[src/rtl/serdes_pkg.sv]
// Shared types and sizing helpers for the serializer/deserializer blocks.
package serdes_pkg;

  typedef enum logic {
    IDLE  = 1'b0,
    SHIFT = 1'b1
  } state_e;

  localparam int DEFAULT_WIDTH = 8;

  // Bit counter only needs to reach WIDTH-1 (bits still to emit after the first).
  function automatic int cnt_width(input int width);
    return $clog2(width);
  endfunction

endpackage

[src/rtl/piso_serializer.sv]
// Parallel-in serial-out stage with a one-word holding buffer; emits one bit
// per enabled clock on ser_out, back-to-back words without bubbles.
module piso_serializer
  import serdes_pkg::*;
#(
  parameter int WIDTH     = DEFAULT_WIDTH,
  parameter bit LSB_FIRST = 1'b0
) (
  input  logic             clock,
  input  logic             clear,
  input  logic             shift_en,
  input  logic             load_valid,
  input  logic [WIDTH-1:0] load_data,
  output logic             load_ready,
  output logic             ser_out,
  output logic             ser_valid,
  output logic             frame_start,
  output logic             busy
);

  localparam int            CW       = cnt_width(WIDTH);
  localparam logic [CW-1:0] CNT_LOAD = CW'(WIDTH - 1);
  localparam logic [CW-1:0] CNT_ONE  = CW'(1);

  state_e           state_q, state_d;
  logic [WIDTH-1:0] shreg_q, shreg_d;
  logic [CW-1:0]    cnt_q, cnt_d;
  logic             ser_out_q, ser_out_d;
  logic             ser_valid_q, ser_valid_d;
  logic             frame_start_q, frame_start_d;
  logic [WIDTH-1:0] buf_q, buf_d;
  logic             buf_full_q, buf_full_d;

  logic             accept;
  logic             load_word;
  logic             bypass;
  logic [WIDTH-1:0] word;

  function automatic logic first_bit(input logic [WIDTH-1:0] w);
    return LSB_FIRST ? w[0] : w[WIDTH-1];
  endfunction

  function automatic logic [WIDTH-1:0] advance(input logic [WIDTH-1:0] w);
    return LSB_FIRST ? (w >> 1) : (w << 1);
  endfunction

  assign accept = load_valid & ~buf_full_q;

  always_comb begin
    state_d       = state_q;
    shreg_d       = shreg_q;
    cnt_d         = cnt_q;
    ser_out_d     = ser_out_q;
    ser_valid_d   = ser_valid_q;
    frame_start_d = frame_start_q;
    buf_d         = buf_q;
    buf_full_d    = buf_full_q;
    load_word     = 1'b0;
    bypass        = 1'b0;
    word          = '0;

    if (shift_en) begin
      // IDLE always sits with cnt=0, so both cases reduce to a frame boundary.
      if (state_q == IDLE || cnt_q == '0) begin
        if (buf_full_q) begin
          load_word  = 1'b1;
          word       = buf_q;
          buf_full_d = 1'b0;
        end else if (accept) begin
          load_word = 1'b1;
          bypass    = 1'b1;
          word      = load_data;
        end else begin
          state_d       = IDLE;
          ser_out_d     = 1'b0;
          ser_valid_d   = 1'b0;
          frame_start_d = 1'b0;
        end
      end else begin
        ser_out_d     = first_bit(shreg_q);
        shreg_d       = advance(shreg_q);
        cnt_d         = cnt_q - CNT_ONE;
        frame_start_d = 1'b0;
      end
    end

    if (load_word) begin
      state_d       = SHIFT;
      ser_out_d     = first_bit(word);
      shreg_d       = advance(word);
      cnt_d         = CNT_LOAD;
      ser_valid_d   = 1'b1;
      frame_start_d = 1'b1;
    end

    if (accept && !bypass) begin
      buf_d      = load_data;
      buf_full_d = 1'b1;
    end
  end

  always_ff @(posedge clock or negedge clear) begin
    if (!clear) begin
      state_q       <= IDLE;
      shreg_q       <= '0;
      cnt_q         <= '0;
      ser_out_q     <= 1'b0;
      ser_valid_q   <= 1'b0;
      frame_start_q <= 1'b0;
      buf_q         <= '0;
      buf_full_q    <= 1'b0;
    end else begin
      state_q       <= state_d;
      shreg_q       <= shreg_d;
      cnt_q         <= cnt_d;
      ser_out_q     <= ser_out_d;
      ser_valid_q   <= ser_valid_d;
      frame_start_q <= frame_start_d;
      buf_q         <= buf_d;
      buf_full_q    <= buf_full_d;
    end
  end

  assign load_ready  = ~buf_full_q;
  assign ser_out     = ser_out_q;
  assign ser_valid   = ser_valid_q;
  assign frame_start = frame_start_q;
  assign busy        = (state_q == SHIFT) | buf_full_q;

endmodule
[config.mk]
export PLATFORM = ihp-sg13g2
export DESIGN_NAME = piso_serializer
export DESIGN_NICKNAME = d
export VERILOG_FILES = /design/src/rtl/serdes_pkg.sv /design/src/rtl/piso_serializer.sv
export SDC_FILE = /design/constraint.sdc
export NUM_CORES = 1
export LEC_CHECK = 0
export BUFFER_PORTS_ARGS = -buffer_cell sg13g2_buf_2
export CAP_MARGIN = 0
export CORE_MARGIN = 35
export CORE_UTILIZATION = 57
export DETAILED_ROUTE_END_ITERATION = 8
export HOLD_SLACK_MARGIN = 0.05
export PLACE_DENSITY = 0.82
export SLEW_MARGIN = 30
export SYNTH_ARGS = -nofsm -noshare
export SYNTH_HDL_FRONTEND = slang
export SYNTH_SLANG_ARGS = --single-unit
[constraint.sdc]
create_clock -name clock -period 1.26 [get_ports clock]
set_input_delay 0.126 -clock clock [delete_from_list [all_inputs] [get_ports clock]]
set_output_delay 0.126 -clock clock [all_outputs]
set_load 0.05 [all_outputs]
==> summary.md, run 1 <==
| Metric | Value |
|---|---|
| Outcome | `finished clean` |
| WL per Instance | `26.8 µm` |
| Clk buf depth | `2` |
| Final Worst Setup Slack | `143 ps` |
| Peak VDD IR | `12.2 mV` |
| Hold Fails Final Rpt | `0` |
| Yosys top cell area share | `46.1%` |
| Synth Register Bits | `22` |
| Starting Density | `60.6%` |
| Drt pass-1 iters | `4` |
| CP required | `1350 ps` |
| Most area-consuming cells after synthesis | `dfrbpq_1, a221oi_1, mux2_1, buf_8, or3_1` |
| Syn_area_per_cell | `18.4 µm²` |
| Die height | `134 µm` |
| I/O pin count | `17` |
| Residual DRC | `0` |
| Commonest cells after routing, fill and taps aside | `dfrbpq_1, buf_2, a221oi_1` |
| Initial antenna violation count | `0` |
| Final GP Congestion | `0.473` |
| Root Buffer | `buf_2` |
| Crit path time final | `1120 ps` |
| Place WS | `174 ps` |
| Worst min-delay path class | `input port to flip-flop` |
| Worst-Margin Slew | `234 ps` |
| Worst Setup End Kind | `flip-flop` |
| LEAKAGE | `103 nW` |
| CTS buffer count | `5` |
| Detailed Route WL | `4.07 mm` |
| Largest net degree at the start of global routing | `9` |
| Die area | `18000 µm²` |
| Clock net sink count | `22` |
| Startpoint types | `flip-flop` |
| First-pass GRT wire length | `6.49 mm` |
| Vias in the first global route | `1039` |
| Area Growth Syn to Fin | `3.65%` |
| Most common cell after layout, fill and taps aside | `dfrbpq_1` |
| Initial drt markers | `51` |
| HPWL Detailed | `3.24 mm` |
| Tap cell count | `0` |
| TNS Setup | `0 ps` |
| Filler instances | `199` |
| Gr usage total | `3.23%` |
| Worst Skew | `3.77 ps` |
| Vias/cell | `6.85` |
| Most frequently used flop master after synthesis | `dfrbpq_1` |
| Number of max-cap violations | `0` |
| Setup Crit Path Kind | `flip-flop to flip-flop` |
| Routed Antenna Nets | `0` |
| Max-fanout violation count | `0` |
| # hold bufs at CTS | `0` |
| Row count | `16` |
| Syn Nets | `139` |
| Die Wd | `134 µm` |
| Setup Viol. Count Final | `0` |
| Nets | `164` |
| Core Box Area | `3860 µm²` |
| YS warnings | `1` |
| Number of distinct library cells after synthesis | `23` |
| CTS clock-pin slew for the worst setup and hold paths | `60 ps` |
| CTS tree | `done` |
| Fin. max-slew vios | `0` |
| WHS | `122 ps` |
| Yosys top cell by area | `dfrbpq_1` |
| Ant. Diodes | `0` |
| Share of cells above drive strength 1 | `13.8%` |
| Clock Latency Late Sink | `200 ps` |
| Sequential fraction of the synthesis area | `46.1%` |
| Total gr overflow | `0` |
| RSZ-0062 raised after global routing | `false` |
| Via count | `1041` |
| I/O Buffers | `16` |
| Number of H-tree levels | `2` |
| Pwr dens | `1050 nW/µm²` |
| R2R Setup Slk | `140 ps` |
| Critical path peak fanout | `7` |
| Post-CTS Setup Inserts | `0` |
| Mapped cell area | `2340 µm²` |
| Peak Freq | `895 MHz` |
| Critical Path AT | `1200 ps` |
| Final Cycle Share | `88.6%` |
| Post-synthesis cell count | `127` |
| CTS resizes | `0` |
| Rel. slew slack | `90.7%` |
## logic make-up (layout without fill, tap and decap cells)
family | Yosys count | in the layout | share of synthesized area [%]
and+or+nand+nor | 43 | 43 | 19.6
muxes | 9 | 9 | 6.98
DFF | 22 | 22 | 46.1
AOI/OAI and AO/OA | 26 | 26 | 14.4
buffers and inverters | 27 | 52 | 13.0
## worst paths after layout
kind                              startpoint         end  depth (start not counted)
max in group asynchronous              clear  shreg_q[5]                          2
worst max register to register     ser_valid  shreg_q[4]                          5
worst min-delay path            load_data[0]    buf_q[0]                          2
worst min register to register      buf_q[0]    buf_q[0]                          1
min in group asynchronous              clear  shreg_q[2]                          1
worst max-delay path               ser_valid  shreg_q[4]                          5
## per-layer routing
metal	GRT usage [%]	up-vias	wire length, µm
Metal5	0	-	0
Metal4	0	0	73
Metal3	5.17	21	1780
Metal2	8.04	496	2220
Metal1	-	524	-
## report_power, final
part / internal [mW] / switching, mW / total (mW)
Clock: 0.0841 / 0.148 / 0.232
Sequential: 1.37 / 0.128 / 1.50
Combinational: 0.382 / 0.436 / 0.818
Total: 1.84 / 0.712 / 2.55
## critical path, cell delays in order, from the launching register on
cell,delay [ps]
dfrbpq_1,210
buf_1,160
and2_1,200
buf_1,170
a221oi_1,130
or3_1,150
## cell type report
| cell class | count | area, µm² | area share (%) |
|---|---|---|---|
| Sequential cell | 22 | 1080 | 44.5 |
| Clock inverter | 2 | 10.9 | 0.449 |
| Multi-Input combinational cell | 78 | 958 | 39.5 |
| Clock buffer | 5 | 45.4 | 1.87 |
| Timing Repair Buffer | 32 | 261 | 10.8 |
| Inverter | 13 | 70.8 | 2.92 |
## synth_stat cells (2+ instances only)
cell and number:
dfrbpq_1 22, a221oi_1 17, inv_1 13, mux2_1 9
nand2_1 9, or3_1 8, and3_1 7, nand3b_1 7
buf_8 6, nor2b_1 5, buf_4 4, o21ai_1 4
a21o_1 2, a21oi_1 2, and2_1 2, buf_1 2
buf_2 2
## through the flow
step | util, % | total power, mW | std cells | area [µm²]
after global routing | 62.8 | 2.68 | 152 | 2420
final | 62.8 | 2.55 | 152 | 2420
after detailed placement | 61.3 | 2.33 | 145 | 2370
after global placement | 61.3 | 2.29 | 145 | 2370
after floorplan | - | 2.21 | 127 | 2340
after CTS | 62.8 | 2.56 | 152 | 2420
## sequential cells by signal, indices dropped and copies added, names as in the netlist
signal,cells
shreg_q,7
ser_valid,1
ser_out,1
cnt_q,3
buf_full_q,1
frame_start,1
buf_q,8
No activity file was read; power rests on OpenSTA's default activity.
==> inputs of run 2 (changes only) <==
Settings changed: CORE_UTILIZATION 57 to 40, MAX_ROUTING_LAYER set to Metal4, PLACE_DENSITY 0.82 to 0.61.
==> summary.md, run 2 (same netlist as run 1, synthesis figures left out) <==
| Metric | Value |
|---|---|
| Via count | `990 (-4.9%)` |
| CP max stage delay | `230 ps (+20 ps)` |
| Core Box Area | `5480 µm² (+42%)` |
| Wl on Metal2 | `2.29 mm (+3.2%)` |
| Startpoint types | `flip-flop` |
| Row count | `19 (+3)` |
| Total gr overflow | `0 (unchanged)` |
| CTS buffer count | `5 (unchanged)` |
| Critical-path top delay cell | `dfrbpq_1` |
| I/O pin count | `17 (unchanged)` |
| Clk buf depth | `2 (unchanged)` |
| Clock network power share | `11.7% (+2.6 points)` |
| Die area | `21500 µm² (+19%)` |
| I/O Buffers | `16 (unchanged)` |
| Critical path peak fanout | `7 (unchanged)` |
| Int Pwr | `1.92 mW (+4.5%)` |
| Tap cell count | `0 (unchanged)` |
| Peak VDD IR | `8.48 mV (-31%)` |
| Drt pass-1 iters | `4 (unchanged)` |
| CP required | `1340 ps (about the same)` |
| Rel. slew slack | `90.9% (+0.29 points)` |
| Pwr dens | `1060 nW/µm² (+0.89%)` |
| Detailed Route WL | `4.10 mm (+0.81%)` |
| Clock net sink count | `22 (unchanged)` |
| Metal4 wire len | `9 µm (-88%)` |
| Initial drt markers | `37 (-27%)` |
| Root Buffer | `buf_4` |
| Nets | `166 (+1.2%)` |
| Die Wd | `146 µm (+9.3%)` |
| Area Growth Syn to Fin | `5.82%` |
| Clock Latency Late Sink | `190 ps (about the same)` |
| Post-CTS Setup Inserts | `0 (unchanged)` |
| CTS resizes | `0 (unchanged)` |
| CTS tree | `done` |
| Residual DRC | `0 (unchanged)` |
| R2R Setup Slk | `150 ps (about the same)` |
| Worst Skew | `1.89 ps (-1.88 ps)` |
| Biggest regs | `buf_q: 8 flops, shreg_q: 7 flops, cnt_q: 3 flops` |
| Die height | `146 µm (+9.3%)` |
| Number of max-cap violations | `0 (unchanged)` |
| Final GP Congestion | `0.596 (+26%)` |
| HPWL Detailed | `3.24 mm (-0.23%)` |
| Most common cell after layout, fill and taps aside | `dfrbpq_1` |
| Setup Viol. Count Final | `0 (unchanged)` |
| Largest net degree at the start of global routing | `9 (unchanged)` |
| Worst min-delay path class | `input port to flip-flop` |
| Starting Density | `42.7% (-18 points)` |
| Sequential Power Share | `57.4% (-1.5 points)` |
| TNS Setup | `0 ps (unchanged)` |
| Max-fanout violation count | `0 (unchanged)` |
| Worst Setup End Kind | `flip-flop` |
| Hold Fails Final Rpt | `0 (unchanged)` |
| Psw | `0.706 mW (-0.82%)` |
| Fin. max-slew vios | `0 (unchanged)` |
| Gr usage total | `3.72% (+0.49 points)` |
| Share of cells above drive strength 1 | `14.9% (+1.1 points)` |
| Switching share of total power | `26.9% (-1.0 points)` |
| Peak Freq | `898 MHz (+0.25%)` |
| Overall power | `2.63 mW (+3.0%)` |
| Commonest cells after routing, fill and taps aside | `dfrbpq_1, a221oi_1, buf_2` |
| Initial antenna violation count | `0 (unchanged)` |
| Vias in the first global route | `1050 (+1.1%)` |
| CTS clock-pin slew for the worst setup and hold paths | `40 ps (-20 ps)` |
| Max reg flops | `8 (unchanged)` |
| Routed Antenna Nets | `0 (unchanged)` |
| Comb pwr share | `30.9% (-1.1 points)` |
| First-pass GRT wire length | `6.49 mm (+0.11%)` |
| Ant. Diodes | `0 (unchanged)` |
| Largest Register | `buf_q` |
| Setup Crit Path Kind | `flip-flop to flip-flop` |
| # hold bufs at CTS | `0 (unchanged)` |
| RSZ-0062 raised after global routing | `false` |
| Vias/cell | `6.43 (-6.1%)` |
| Outcome | `finished clean` |
| Crit path time final | `1110 ps (-2.74 ps)` |
| Critical Path AT | `1190 ps (about the same)` |
| Worst-Margin Slew | `227 ps (-7.21 ps)` |
| Worst-path cell chain | `or3_1, buf_1, a21oi_1, mux2_1` |
| LEAKAGE | `196 nW (+91%)` |
| Number of H-tree levels | `2 (unchanged)` |
| Final Cycle Share | `88.4% (-0.22 points)` |
| Metal3 WL post-DR | `1.80 mm (+1.4%)` |
| WL per Instance | `26.6 µm (-0.50%)` |
## run 2: routing by layer
metal | up-vias | share of wire (%) | track usage [%]
Metal1 | 526 | - | -
Metal2 | 458 | 56 | 6.56
Metal3 | 6 | 44 | 4.42
Metal4 | 0 | 0.22 | 0
Metal5 | - | 0 | -
## run 2: path summary, 6_finish.rpt
path                               from          to  cells past startpoint
min                        load_data[0]    buf_q[0]                      2
min in group asynchronous         clear  shreg_q[2]                      1
max reg2reg                    cnt_q[0]   ser_valid                      4
max                            cnt_q[0]   ser_valid                      4
min reg2reg                    buf_q[0]    buf_q[0]                      1
max in group asynchronous         clear   ser_valid                      2
## run 2: critical path, delay by kind of cell, from the launching register on
| kind | cells | cell delay (ps) |
|---|---|---|
| AO/OA/AOI/OAI | 1 | 190 |
| multiplexers | 1 | 200 |
| buffers and inverters | 1 | 150 |
| AND/OR/NAND/NOR | 1 | 230 |
| flip-flops | 1 | 230 |
## run 2: area by class of cell
| type | count | area (µm²) |
|---|---|---|
| Sequential cell | 22 | 1080 |
| Fill cell | 344 | 3010 |
| Timing Repair Buffer | 34 | 285 |
| Inverter | 13 | 70.8 |
| Clock inverter | 2 | 10.9 |
| Multi-Input combinational cell | 78 | 958 |
| Clock buffer | 5 | 72.6 |
## run 2: power by group through the flow
stage / sequential [mW] / clock (mW) / combinational (mW)
CTS: 1.51 / 0.316 / 0.823
global placement: 1.52 / 0 / 0.790
finish: 1.51 / 0.308 / 0.812
global route: 1.54 / 0.340 / 0.897
floorplan: 1.54 / 0 / 0.667
detailed placement: 1.53 / 0 / 0.812
## run 2: stage by stage
| stage | std cells | util [%] | cell area [µm²] | setup slack, ps | hold WS (ps) |
|---|---|---|---|---|---|
| after floorplan | 127 | - | 2340 | 260 | 223 |
| after CTS | 154 | 45.2 | 2470 | 139 | 131 |
| after detailed placement | 147 | 43.6 | 2390 | 170 | 311 |
| after global routing | 154 | 45.2 | 2470 | 72.5 | 131 |
| after global placement | 147 | 43.6 | 2390 | 223 | 310 |
| final | 154 | 45.2 | 2470 | 146 | 133 |
